## src/rtl/frame_switch_mux.sv

```systemverilog
// Output-port frame switch: arbiter request/grant, frame lock, 2-entry skid.
// Define FRAME_SWITCH_MUX_TIMEOUT_EN to force-release stalled locks.
module frame_switch_mux #(
  parameter int NUM_REQ     = 4,
  parameter int DATA_W      = 64,
  parameter int TIMEOUT_CYC = 255
) (
  input  logic                      clk,
  input  logic                      rst_n,
  input  logic [NUM_REQ-1:0]        in_valid,
  input  logic [NUM_REQ-1:0]        in_last,
  input  logic [NUM_REQ*DATA_W-1:0] in_data,
  output logic [NUM_REQ-1:0]        in_ready,
  output logic [NUM_REQ-1:0]        arb_req,
  input  logic [NUM_REQ-1:0]        arb_grant,
  output logic                      out_valid,
  output logic                      out_last,
  output logic [DATA_W-1:0]         out_data,
  input  logic                      out_ready,
  output logic                      lock_active,
  output logic                      err_timeout
);

  localparam int SEL_W = (NUM_REQ > 1) ? $clog2(NUM_REQ) : 1;

  if (NUM_REQ < 2) begin : g_bad_num_req
    $error("NUM_REQ must be at least 2");
  end
  if (TIMEOUT_CYC < 1) begin : g_bad_timeout
    $error("TIMEOUT_CYC must be at least 1");
  end

  typedef enum logic {IDLE, LOCKED} state_t;

  state_t             state;
  logic [SEL_W-1:0]   sel;
  logic [DATA_W:0]    fifo_q [2];
  logic               wr_ptr;
  logic               rd_ptr;
  logic [1:0]         count;

  logic               space;
  logic               push;
  logic               pop;
  logic               grant_onehot;
  logic [SEL_W-1:0]   grant_idx;
  logic [SEL_W-1:0]   src;
  logic               src_valid;
  logic               src_last;
  logic [DATA_W-1:0]  src_data;
  logic               timeout_hit;

  assign space = (count != 2'd2);
  assign pop = (count != 2'd0) & out_ready;
  assign grant_onehot = (arb_grant != '0) &&
                        ((arb_grant & (arb_grant - NUM_REQ'(1))) == '0);

  assign out_valid = (count != 2'd0);
  assign {out_last, out_data} = fifo_q[rd_ptr];
  assign lock_active = (state == LOCKED);

  always_comb begin
    grant_idx = '0;
    for (int i = 0; i < NUM_REQ; i++) begin
      if (arb_grant[i]) grant_idx = SEL_W'(i);
    end
  end

  // The beat source is the granted channel in IDLE, the locked one otherwise.
  always_comb begin
    src = (state == IDLE) ? grant_idx : sel;
    src_valid = 1'b0;
    src_last = 1'b0;
    src_data = '0;
    for (int i = 0; i < NUM_REQ; i++) begin
      if (SEL_W'(i) == src) begin
        src_valid = in_valid[i];
        src_last = in_last[i];
        src_data = in_data[i*DATA_W +: DATA_W];
      end
    end
  end

  always_comb begin
    arb_req = '0;
    in_ready = '0;
    push = 1'b0;
    if (state == IDLE) begin
      if (space) arb_req = in_valid;
      if (space && grant_onehot && src_valid) begin
        in_ready = arb_grant;
        push = 1'b1;
      end
    end else begin
      in_ready[sel] = space;
      push = space & src_valid;
    end
  end

`ifdef FRAME_SWITCH_MUX_TIMEOUT_EN
  localparam int CNT_W = ($clog2(TIMEOUT_CYC + 1) > 8) ?
                         $clog2(TIMEOUT_CYC + 1) : 8;

  logic [CNT_W-1:0] idle_cnt;
  logic             err_q;

  assign timeout_hit = (state == LOCKED) && !src_valid &&
                       (idle_cnt == CNT_W'(TIMEOUT_CYC - 1));
  assign err_timeout = err_q;

  always_ff @(posedge clk) begin
    if (!rst_n) begin
      idle_cnt <= '0;
      err_q <= 1'b0;
    end else begin
      err_q <= timeout_hit;
      if (state != LOCKED || push || timeout_hit) idle_cnt <= '0;
      else if (!src_valid) idle_cnt <= idle_cnt + CNT_W'(1);
    end
  end
`else
  assign timeout_hit = 1'b0;
  assign err_timeout = 1'b0;
`endif

  always_ff @(posedge clk) begin
    if (!rst_n) begin
      state <= IDLE;
      sel <= '0;
      wr_ptr <= 1'b0;
      rd_ptr <= 1'b0;
      count <= 2'd0;
      fifo_q[0] <= '0;
      fifo_q[1] <= '0;
    end else begin
      if (push) begin
        fifo_q[wr_ptr] <= {src_last, src_data};
        wr_ptr <= ~wr_ptr;
      end
      if (pop) rd_ptr <= ~rd_ptr;
      unique case ({push, pop})
        2'b10:   count <= count + 2'd1;
        2'b01:   count <= count - 2'd1;
        default: count <= count;
      endcase
      unique case (state)
        IDLE: begin
          if (push) begin
            sel <= src;
            if (!src_last) state <= LOCKED;
          end
        end
        LOCKED: begin
          if ((push && src_last) || timeout_hit) state <= IDLE;
        end
      endcase
    end
  end

endmodule

```

## config.mk

```make
export PLATFORM = asap7
export DESIGN_NAME = frame_switch_mux
export DESIGN_NICKNAME = d
export VERILOG_FILES = /design/src/rtl/frame_switch_mux.sv
export SDC_FILE = /design/constraint.sdc
export NUM_CORES = 1
export LEC_CHECK = 0
export BUFFER_PORTS_ARGS = -buffer_cell BUFx2_ASAP7_75t_R
export CAP_MARGIN = 25
export CORE_AREA = 1.5 1.5 18.6 18.8
export CORNER = WC
export CTS_CLUSTER_DIAMETER = 50
export CTS_CLUSTER_SIZE = 16
export DETAILED_ROUTE_END_ITERATION = 16
export DIE_AREA = 0 0 20.1 20.3
export GPL_ROUTABILITY_DRIVEN = 0
export PLACE_DENSITY = 0.82
export SLEW_MARGIN = 5
export SYNTH_ARGS = -nofsm -noshare
export SYNTH_HDL_FRONTEND = slang
export SYNTH_SLANG_ARGS = --single-unit
```

## constraint.sdc

```tcl
# times in ps, capacitances in fF
create_clock -name clk -period 630 [get_ports clk]
set_input_delay 126 -clock clk [delete_from_list [all_inputs] [get_ports clk]]
set_output_delay 126 -clock clk [all_outputs]
set_load 10 [all_outputs]
```

# --- Word level (Yosys, flattened, before mapping) ---
# Memories as Yosys holds them, arrays and structs flattened. A register that Yosys moved wholly into a read port is not among the register bits.
# Cells that the tools add are included.
totals:
  ff_bits: 7
  mem_bits_rw: 130
  inputBits: 271
  output_inout_bits: 76
  memories: 1
memory_table:
  columns: ["memory", "words", "width", "rd", "rd_ports_with_merged_regs", "wr", "line", "source"]
  rows:
  - ["fifo_q", 2, 65, 1, 1, 2, "37", "logic [DATA_W:0] fifo_q [2];"]
op_classes:
  n_addsub: 3
  order_cmp: 2
  n_eq_ne: 6
  mux: 38
  bitwise: 7
  n_reduce_logical: 12
ops:
  columns: ["op", "count"]
  rows:
  - ["64-bit 2-to-1 mux", 4]
  - ["65-bit 2-to-1 mux", 1]
  - ["65-bit OR reduction", 1]
  - ["1-bit 2-to-1 mux", 23]
  - ["4-bit 2-to-1 mux", 4]
  - ["4-bit AND", 2]
  - ["2-bit 2-to-1 mux", 3]
  - ["1-bit logical AND", 5]
  - ["2-bit equality test (first input constant)", 2]
  - ["4-bit zero test", 1]
  - ["2-bit one-hot mux with 2 select lines", 1]
  - ["2-bit nonzero test", 2]
  - ["4-bit nonzero test", 1]
  - ["4-bit by 1-bit subtractor with 4-bit output (second input constant)", 1]
  - ["2-bit by 3-bit less-than comparator with 1-bit output (second input constant)", 1]
  - ["1-bit NOT", 3]
  - ["2-bit by 1-bit adder with 2-bit output (second input constant)", 1]
  - ["1-bit AND", 2]
  - ["1-bit demux with 2-bit select", 1]
  - ["1-bit by 2-bit equality test with 1-bit output (first input constant)", 1]
  - ["2-bit by 1-bit equality test with 1-bit output (second input constant)", 1]
  - ["2-bit equality test (second input constant)", 1]
  - ["2-bit by 1-bit greater-or-equal comparator with 1-bit output (second input constant)", 1]
  - ["2-bit zero test", 1]
  - ["other kinds (4)", 4]

# --- Longest topological paths before layout ---
# Gate-level depths: netlist of the first run.
logic_depth:
  depth_word: 17
  ltp_mapped: 10
  depth_no_buf: 6

# --- Worst setup path before layout of the first run ---
# No wires, ideal clock.
synth_timing:
  path_type: "input to output"
  from: "in arb_grant[3]"
  to: "out in_ready[0]"
  t_arrival_ps: 486.8
  setup_slack_ps: 17.2
  path_stages: 9
  path_buffers: 3
  path_cell_list: "BUFx3 > INVx1 > OA211x2 > OA21x2 > OAI22x1 > BUFx2 > NOR2x1 > AO32x1 > BUFx2"
synth_between:
  elab_chain_len: 10
synth_rtl:
  columns: ["item", "line", "source"]
  rows:
  - ["start, declared", "15", "input logic [NUM_REQ-1:0] arb_grant,"]
  - ["parallel branches: the longest is 7 deep, another holds 4-bit by 1-bit subtractor with 4-bit output", null, null]
  - ["1-bit logical AND *", "90", "if (space && grant_onehot && src_valid) begin"]
  - ["4-bit 2-to-1 mux *", "90", null]
  - ["4-bit 2-to-1 mux *", "88", "if (state == IDLE) begin"]
  - ["end, declared", "13", "output logic [NUM_REQ-1:0] in_ready,"]
# Mark *: on every way between the ends.

# --- Worst setup path in the final report of the first run ---
layout_timing:
  from: "reg state (netlist: lock_active)"
  to: "out in_ready[1]"
layout_between:
  elab_chain_len: 9
layout_rtl:
  columns: ["item", "line", "source"]
  rows:
  - ["start, declared", "35", "state_t state;"]
  - ["start signal, assigned", "128", "state <= IDLE;"]
  - ["start signal, assigned", "150", "if (!src_last) state <= LOCKED;"]
  - ["start signal, assigned", "154", "if ((push && src_last) || timeout_hit) state <= IDLE;"]
  - ["2-bit 2-to-1 mux", "71", "src = (state == IDLE) ? grant_idx : sel;"]
  - ["2-bit zero test", "76", "if (SEL_W'(i) == src) begin"]
  - ["1-bit 2-to-1 mux (4 in series)", "76", null]
  - ["1-bit logical AND", "90", null]
  - ["4-bit 2-to-1 mux", "90", null]
  - ["4-bit 2-to-1 mux *", "88", null]
# Every way passes the cells marked *; elsewhere a longest branch is shown, timed or not.

==> results.json, run 1 <==
{
  "setup-violations-final": 4,
  "grt_setup_unrepaired": "yes",
  "cts_tree": "done",
  "run_status": "finished with violations",
  "clock_tree.buffer_depth": 2,
  "synth_fp_nets": 1548,
  "grt_pass1_vias": 12211,
  "floorplan.core_area_sq_um": 290.3,
  "vdd_drop_max_v": 0.001898,
  "grt_start_max_net_pins": 72,
  "route.final.wire_length_microns": 4164,
  "worstSkewPairLatency_ps": 125,
  "root_buffer": "BUFx4",
  "drt_pass1_iterations": 3,
  "h-tree-depth": 4,
  "grtUsageTotal": 0.1197,
  "totalPowerFinal_uw": 841.3,
  "synth-seq-cells": 138,
  "tightest_slew_ps": 233.1,
  "slew_violations": 0,
  "finalCriticalPeriod_ps": 668.0,
  "critical_path_class": "reg2out",
  "avgRoutedWirePerCell_microns": 2.480,
  "grt_first_pass_wirelength_microns": 6378,
  "mostFrequentLayoutCells": "BUFx2 (358), AO21x1 (262), OA21x2 (196)",
  "cts.sinks": 138,
  "dieHeight_microns": 20.30,
  "post-route-util": 0.6292,
  "max_cap_violations": 0,
  "yosysSeqAreaShare": 0.2608,
  "drt_first_iter_violations": 233,
  "worst_ep_required_ps": 504,
  "flow.area_growth_from_synthesis_pct": 18.38,
  "start_util": 0.5315,
  "critical_path.startpoint_type": "flip-flop",
  "layout-drive-gt1-share": 0.4984,
  "cts_buffers": 17,
  "postSynthCellCount": 1277,
  "routed-via-count": 13258,
  "detail_route.drc_violations": 0,
  "max-slew-margin-rel": 0.2717,
  "synthesized_area_per_cell_sq_um": 0.1208,
  "drtAntennaViolNets": 0,
  "design.die.area_sq_um": 408.0,
  "final_critical_path_setup_slack_ps": -37.95,
  "finalCritPeriodShare": 1.060,
  "max_clock_freq_mhz": 1497,
  "synth.cell_area_sq_um": 154.3,
  "detail_route.vias_per_cell": 7.896,
  "chipWidth_microns": 20.10,
  "yosysWarningCount": 1,
  "failed_checks": "negative setup slack",
  "critPathArrivalTime_ps": 542,
  "cts.clk_slew.worst_paths_ps": 26,
  "finalClockSkew_ps": 9.800,
  "n_antenna_cell": 0,
  "worst_slack_placed_ps": 7.976,
  "library_cells_used_by_synthesis": 33,
  "worst_hold_path_type": "in2reg",
  "fp-row-count": 63,
  "power.density_cell_area_nw_per_um2": 4606,
  "timing.final.hold_violations": 0,
  "leakagePower_uw": 2.464,
  "globalRouteOverflowTotal": 0,
  "post_cts_hold_buffer_count": 0,
  "layout.cells.most_common": "BUFx2",
  "placement.io_buffers": 345,
  "hpwl_after_dpl_microns": 3056,
  "pin_count": 347,
  "fin_nets": 1811,
  "critical_path.endpoint_type": "output port",
  "crit_path_max_fanout": 5
}
==> registers in the layout, summed over array words and instances, names as in the netlist, named ones only <==
name	count
lock_active	1
rd_ptr	1
count	2
wr_ptr	1
sel	2
fifo_q	130
==> what timing repair did <==
item | CTS | global route
pin swaps | 8 | 3
setup endpoints to repair | 4 | 33
gates resized for setup | 15 | 2
setup buffers | 6 | 1
endpoints found under the hold margin | 0 | 0
==> worst max-delay path: stages (launching register included) <==
cell	delay, ps
DFFHQNx1	90
BUFx3	39
INVx4	16
AO211x2	44
AND5x2	38
OR4x1	60
NOR2x1	36
AO32x1	53
BUFx6f	38
==> synth_stat cells <==
| cell type | n | area, sq um |
|---|---|---|
| INVx1 | 75 | 3.281 |
| DFFHQNx1 | 138 | 40.24 |
| AND5x2 | 1 | 0.2916 |
| OA211x2 | 5 | 0.5832 |
| AOI21x1 | 1 | 0.1166 |
| OR4x1 | 4 | 0.4082 |
| BUFx12f | 5 | 1.312 |
| NAND2x1 | 72 | 6.299 |
| OAI22x1 | 66 | 9.623 |
| AO32x1 | 5 | 0.5832 |
| AO31x2 | 2 | 0.4666 |
| OAI21x1 | 66 | 7.698 |
| BUFx3 | 9 | 0.7873 |
| AND4x2 | 1 | 0.1166 |
| AND2x2 | 74 | 6.474 |
| NOR2x1 | 7 | 0.6124 |
| XNOR2x1 | 1 | 0.1750 |
| AND4x1 | 1 | 0.1021 |
| OA22x2 | 1 | 0.1458 |
| AO21x1 | 262 | 22.92 |
| OR3x1 | 73 | 6.386 |
| OA31x2 | 65 | 14.22 |
| INVx4 | 1 | 0.08748 |
| OA21x2 | 196 | 20.00 |
| NOR3x1 | 1 | 0.1604 |
| TIELOx1 | 1 | 0.04374 |
| AO211x2 | 1 | 0.2333 |
| AND3x1 | 7 | 0.6124 |
| BUFx6f | 2 | 0.2916 |
| XNOR2x2 | 2 | 0.3208 |
| OR2x2 | 1 | 0.08748 |
| AND5x1 | 1 | 0.1166 |
| BUFx2 | 130 | 9.477 |
==> logic make-up after synthesis <==
family                 share of synthesized area
AO/OA/AOI/OAI                             0.4965
AND/OR/NAND/NOR                           0.1404
buffers and inverters                    0.09876
flip-flops                                0.2608
XOR/XNOR                                0.003213
other                                  0.0002835
==> path summary, 6_finish.rpt <==
check / startpoint / end / slack [ps] / depth (start not counted)
max: lock_active / in_ready[1] / -38 / 8
min: rst_n / flip-flop / 48 / 2
max reg2reg: lock_active / fifo_q[1][8] / 33 / 10
min reg2reg: fifo_q[0][4] / fifo_q[0][4] / 80 / 1
==> per-layer routing <==
metal | wire length (microns) | up-vias | global-route usage | part of all wire
M6 | 0 | 0 | 0 | 0
M4 | 553 | 244 | 0.04624 | 0.13
M5 | 298 | 4 | 0.05074 | 0.072
M7 | 0 | - | 0 | 0
M3 | 1893 | 1024 | 0.2276 | 0.45
M1 | - | 5062 | - | -
M2 | 1418 | 6924 | 0.2625 | 0.34
==> power breakdown <==
group,internal (uW),switching (uW)
clock network,133,92.8
logic,147,227
registers,228,10.6
total,508,331
==> stage by stage <==
step / setup TNS [ps] / instance area (sq um) / std cells / hold slack (ps)
finish: -138.1 / 182.6 / 1679 / 48.48
global route: -202.0 / 182.6 / 1679 / 41.60
CTS: -123.7 / 182.5 / 1678 / 44.51
detailed placement: 0 / 175.3 / 1640 / 78.96
global placement: 0 / 175.3 / 1640 / 77.67
floorplan: 0 / 154.3 / 1277 / 75.53
==> final cells by class <==
cell class	instances	area, sq um
Clock buffer	22	4.724
Clock inverter	10	1.545
Fill cell	1540	107.6
Inverter	76	3.368
Multi-Input combinational cell	916	98.81
Sequential cell	138	40.27
Tap cell	126	3.674
Tie cell	1	0.04374
Timing Repair Buffer	390	30.20
(Power assumes the default switching activity.)
==> inputs of run 2 (changes only) <==
CELL_PAD_IN_SITES_DETAIL_PLACEMENT = 1   (was default)
CELL_PAD_IN_SITES_GLOBAL_PLACEMENT = 1   (was default)
CORE_AREA = 1.5 1.5 21 21.2   (was 1.5 1.5 18.6 18.8)
DIE_AREA = 0 0 22.5 22.7   (was 0 0 20.1 20.3)
PLACE_DENSITY = 0.91   (was 0.82)
==> run 2 against run 1 <==
The flow still finishes with violations (negative setup slack). Largest cell class unchanged. Sequential cell count did not move. Die area is 25% higher. Via count grew 0.56%.
==> results.json, run 2 (same netlist as run 1, synthesis figures left out) <==
{
  "detail_route.vias_per_cell": 7.829,
  "crit_path_max_fanout": 7,
  "reg.largest.list": "fifo_q: 130 flops, count: 2 flops, sel: 2 flops",
  "grt_pass1_vias": 12873,
  "m4_wirelength_microns": 458,
  "final_critical_path_setup_slack_ps": -31.18,
  "drt_first_iter_violations": 201,
  "timing.final.hold_violations": 0,
  "routed-via-count": 13332,
  "critical_path.startpoint": "lock_active",
  "drtAntennaViolNets": 0,
  "grt_first_pass_wirelength_microns": 6899,
  "post-route-util": 0.4866,
  "worst_ep_required_ps": 504,
  "start_util": 0.4082,
  "globalRouteOverflowTotal": 0,
  "drt_pass1_iterations": 5,
  "power.density_cell_area_nw_per_um2": 4707,
  "max_cap_violations": 0,
  "h-tree-depth": 4,
  "grt_start_max_net_pins": 66,
  "worst_hold_path_type": "in2reg",
  "cts_tree": "done",
  "mostFrequentLayoutCells": "BUFx2 (360), AO21x1 (262), OA21x2 (196)",
  "failed_checks": "negative setup slack",
  "leakagePower_uw": 2.486,
  "finalCritPeriodShare": 1.049,
  "wl_m3_microns": 2210,
  "worst_r2r_startpoint": "lock_active",
  "grt_setup_unrepaired": "yes",
  "cts.clk_slew.worst_paths_ps": 24,
  "finalClockSkew_ps": 9.462,
  "reg2regPathDepth": 8,
  "largest_register_ffs": 130,
  "design.die.area_sq_um": 510.8,
  "hpwl_after_dpl_microns": 3481,
  "fin_nets": 1817,
  "placement.io_buffers": 345,
  "route.final.wire_length_microns": 4594,
  "layout.cells.most_common": "BUFx2",
  "floorplan.core_area_sq_um": 377.9,
  "cts_buffers": 17,
  "setup.reg_to_reg.worst_slack_ps": 80,
  "critical_path.endpoint_type": "output port",
  "finalCriticalPeriod_ps": 661.2,
  "setup-violations-final": 4,
  "fp-row-count": 72,
  "routedLengthm2_microns": 1598,
  "post_cts_hold_buffer_count": 0,
  "timing.critical_path.to": "in_ready[1]",
  "max-slew-margin-rel": 0.2080,
  "layout-drive-gt1-share": 0.5010,
  "cts.sinks": 138,
  "run_status": "finished with violations",
  "max_clock_freq_mhz": 1512,
  "registers.top_by_ff_count": "fifo_q",
  "grtUsageTotal": 0.1054,
  "slew_violations": 0,
  "detail_route.drc_violations": 0,
  "n_antenna_cell": 0,
  "critPathArrivalTime_ps": 535,
  "dieHeight_microns": 22.70,
  "clock_tree.buffer_depth": 2,
  "critical_path_class": "reg2out",
  "chipWidth_microns": 22.50,
  "critical_path.startpoint_type": "flip-flop",
  "vdd_drop_max_v": 0.002424,
  "worstSkewPairLatency_ps": 126,
  "tightest_slew_ps": 253.5,
  "root_buffer": "BUFx4",
  "crit-reg2reg-capture": "fifo_q[0][1]",
  "pin_count": 347,
  "setup_tns_ps": -116.3,
  "avgRoutedWirePerCell_microns": 2.698,
  "flow.area_growth_from_synthesis_pct": 19.19
}
[run 2: cell count changes in the layout (fill, tap and decap cells not counted), moves of 2 or more]
cell / before / now
BUFx3: 9 / 13
INVx5: 4 / 2
BUFx2: 358 / 360
BUFx24: 2 / 4
INVx3: 0 / 2
[run 2: metal layers]
metal / vias up / global-route usage / share of wire
M1: 5075 / - / -
M2: 7218 / 0.2155 / 0.35
M3: 805 / 0.2166 / 0.48
M4: 234 / 0.03836 / 0.10
M5: 0 / 0.04331 / 0.071
M6: 0 / 0 / 0
M7: - / 0 / 0
[run 2: worst min path at each step]
stage | endpoint | cells past startpoint | startpoint
global placement | fifo_q[0][4] | 1 | fifo_q[0][4]
detailed placement | fifo_q[0][4] | 1 | fifo_q[0][4]
global route | count[0] | 3 | rst_n
CTS | count[0] | 3 | rst_n
finish | count[0] | 3 | rst_n
floorplan | fifo_q[0][4] | 1 | fifo_q[0][4]
[run 2: worst max-delay path, stage by stage (launching register included)]
cell,delay [ps]
DFFHQNx1,103
INVx4,31
AO211x2,47
AND5x2,38
OR4x1,66
NOR2x1,35
AO32x1,50
BUFx6f,38
[run 2: repair_timing]
| action | in CTS | in global routing |
|---|---|---|
| gates cloned | 0 | 0 |
| endpoints found under the setup margin | 4 | 4 |
| gates resized for setup | 16 | 0 |
| setup buffers | 6 | 0 |
| pin swaps | 7 | 2 |
[run 2: cell type report]
| cell class | instances | area [sq um] |
|---|---|---|
| fill | 2656 | 194.0 |
| inverter | 76 | 3.368 |
| tie | 1 | 0.04374 |
| clock buffer | 25 | 5.715 |
| multi-input combinational | 916 | 98.87 |
| timing repair buffer | 396 | 30.72 |
| clock inverter | 7 | 0.6998 |
| tap | 144 | 4.199 |
| sequential | 138 | 40.27 |
[run 2: report_power, final]
group	switching (uW)	internal, uW
Clock	90.2	156
Sequential	10.8	228
Combinational	229	148
[run 2: metrics by stage]
step	setup WS [ps]	area [sq um]	std cells	total power (uW)	hold WS [ps]
after floorplan	17.23	154.3	1277	553.3	75.53
after global placement	13.02	176.5	1665	620.4	77.34
after detailed placement	2.587	176.5	1665	624.5	79.83
after CTS	-29.03	183.9	1703	867.9	56.07
after global routing	-47.20	183.9	1703	889.0	53.02
final	-31.18	183.9	1703	865.5	59.46
==> inputs of run 3 (changes only) <==
TNS_END_PERCENT = 50   (was default)
==> run 3 against run 2 <==
Non-clock buffer count did not move. Clock-buffer cell count did not move. Power hardly changed. The flow still finishes with violations (negative setup slack). Hold slack about the same. First-iteration DRC count is 4.0% lower.
==> results.json, run 3 (same netlist as run 1, synthesis figures left out) <==
{
  "run_status": "finished with violations",
  "failed_checks": "negative setup slack",
  "cts_buffers": 17,
  "critical_path.startpoint": "lock_active",
  "reg.largest.list": "fifo_q: 130 flops, count: 2 flops, sel: 2 flops",
  "pin_count": 347,
  "drtAntennaViolNets": 0,
  "dpl-instance-area_sq_um": 176.5,
  "max_clock_freq_mhz": 1512,
  "cts.clk_slew.worst_paths_ps": 24,
  "grt_setup_unrepaired": "yes",
  "vdd_drop_max_v": 0.002426,
  "routed-via-count": 13325,
  "timing.final.hold_violations": 0,
  "cts_tree": "done",
  "critical_path_class": "reg2out",
  "floorplan.core_area_sq_um": 377.9,
  "largest_register_ffs": 130,
  "postLayoutCellArea_sq_um": 183.9,
  "root_buffer": "BUFx4",
  "max-slew-margin-rel": 0.2072,
  "mostFrequentLayoutCells": "BUFx2 (360), AO21x1 (262), OA21x2 (196)",
  "n_antenna_cell": 0,
  "drt_pass1_iterations": 5,
  "fin_nets": 1817,
  "leakagePower_uw": 2.486,
  "grtUsageTotal": 0.1054,
  "setup.reg_to_reg.worst_slack_ps": 80,
  "dieHeight_microns": 22.70,
  "setup-violations-final": 4,
  "finalCritPeriodShare": 1.050,
  "worst_ep_required_ps": 504,
  "chipWidth_microns": 22.50,
  "worstSkewPairLatency_ps": 126,
  "timing.critical_path.to": "in_ready[1]",
  "placement.io_buffers": 345,
  "worst_r2r_startpoint": "lock_active",
  "globalRouteOverflowTotal": 0,
  "route.final.wire_length_microns": 4594,
  "slew_violations": 0,
  "worst_hold_path_type": "in2reg",
  "drt_first_iter_violations": 193,
  "layout-drive-gt1-share": 0.5010,
  "hpwl_after_dpl_microns": 3481,
  "tightest_slew_ps": 253.7,
  "max_cap_violations": 0,
  "critical_path.startpoint_type": "flip-flop",
  "grt_start_max_net_pins": 66,
  "detail_route.vias_per_cell": 7.824,
  "finalCriticalPeriod_ps": 661.4,
  "critical_path.endpoint_type": "output port",
  "registers.top_by_ff_count": "fifo_q",
  "flow.area_growth_from_synthesis_pct": 19.19,
  "start_util": 0.4082,
  "fp-row-count": 72,
  "final_critical_path_setup_slack_ps": -31.36,
  "finalClockSkew_ps": 9.463,
  "crit-reg2reg-capture": "fifo_q[0][1]",
  "grt_pass1_vias": 12873,
  "design.die.area_sq_um": 510.8,
  "totalPowerFinal_uw": 865.6,
  "grt_first_pass_wirelength_microns": 6899,
  "layout.cells.most_common": "BUFx2",
  "critPathArrivalTime_ps": 535,
  "avgRoutedWirePerCell_microns": 2.698,
  "worst_slack_placed_ps": 2.587,
  "power.density_cell_area_nw_per_um2": 4707,
  "reg2regPathDepth": 8,
  "detail_route.drc_violations": 0,
  "crit_path_max_fanout": 5,
  "h-tree-depth": 4,
  "clock_tree.buffer_depth": 2,
  "cts.sinks": 138
}
[run 3: cell counts in the layout (fill, tap and decap cells not counted)]
No cell type changed its count.
[run 3: per-stage QoR]
stage | util | hold WS (ps) | instances | TNS (ps)
floorplan | - | 75.53 | 1277 | 0
global placement | 0.4672 | 77.34 | 1665 | 0
detailed placement | 0.4672 | 79.83 | 1665 | 0
CTS | 0.4866 | 56.07 | 1703 | -113.9
global route | 0.4866 | 53.02 | 1703 | -183.3
finish | 0.4866 | 59.47 | 1703 | -118.3
[run 3: how the worst min path moves through the flow]
stage / cells past startpoint / slack [ps] / from / endpoint
after global routing: 3 / 53 / rst_n / count[0]
after detailed placement: 1 / 80 / fifo_q[0][4] / fifo_q[0][4]
after CTS: 3 / 56 / rst_n / count[0]
final: 3 / 59 / rst_n / count[0]
after floorplan: 1 / 76 / fifo_q[0][4] / fifo_q[0][4]
after global placement: 1 / 77 / fifo_q[0][4] / fifo_q[0][4]
[run 3: worst max-delay path, cell delays in order (launching register included)]
cell	delay (ps)
DFFHQNx1	103
BUFx6f	44
OA211x2	58
OA21x2	42
OAI22x1	26
NOR2x1	37
AO32x1	59
BUFx6f	38
[run 3: report_power, final]
part / internal (uW) / leakage [uW] / switching (uW)
combinational: 148 / 2.00 / 229
clock: 156 / 0.132 / 90.2
sequential: 228 / 0.356 / 10.8
total: 533 / 2.49 / 330
[run 3: area by class of cell]
cell class	instances	area, sq um
Multi-Input combinational cell	916	98.87
Inverter	76	3.368
Clock inverter	7	0.6998
Sequential cell	138	40.27
Tie cell	1	0.04374
Tap cell	144	4.199
Clock buffer	25	5.715
Timing Repair Buffer	396	30.72
Fill cell	2656	194.0
[run 3: what timing repair did]
item                       CTS  global route
setup buffers                6             0
hold buffers                 0             0
gates resized for setup     16             0
pin swaps                    7             1
setup endpoints to repair    4             4
[run 3: metal layers]
metal,track usage,share of wire,up-vias,routed length (microns)
M7,0,0,-,0
M6,0,0,0,0
M5,0.04331,0.071,0,325
M4,0.03836,0.10,234,458
M3,0.2166,0.48,812,2210
M2,0.2155,0.35,7204,1600
M1,-,-,5075,-
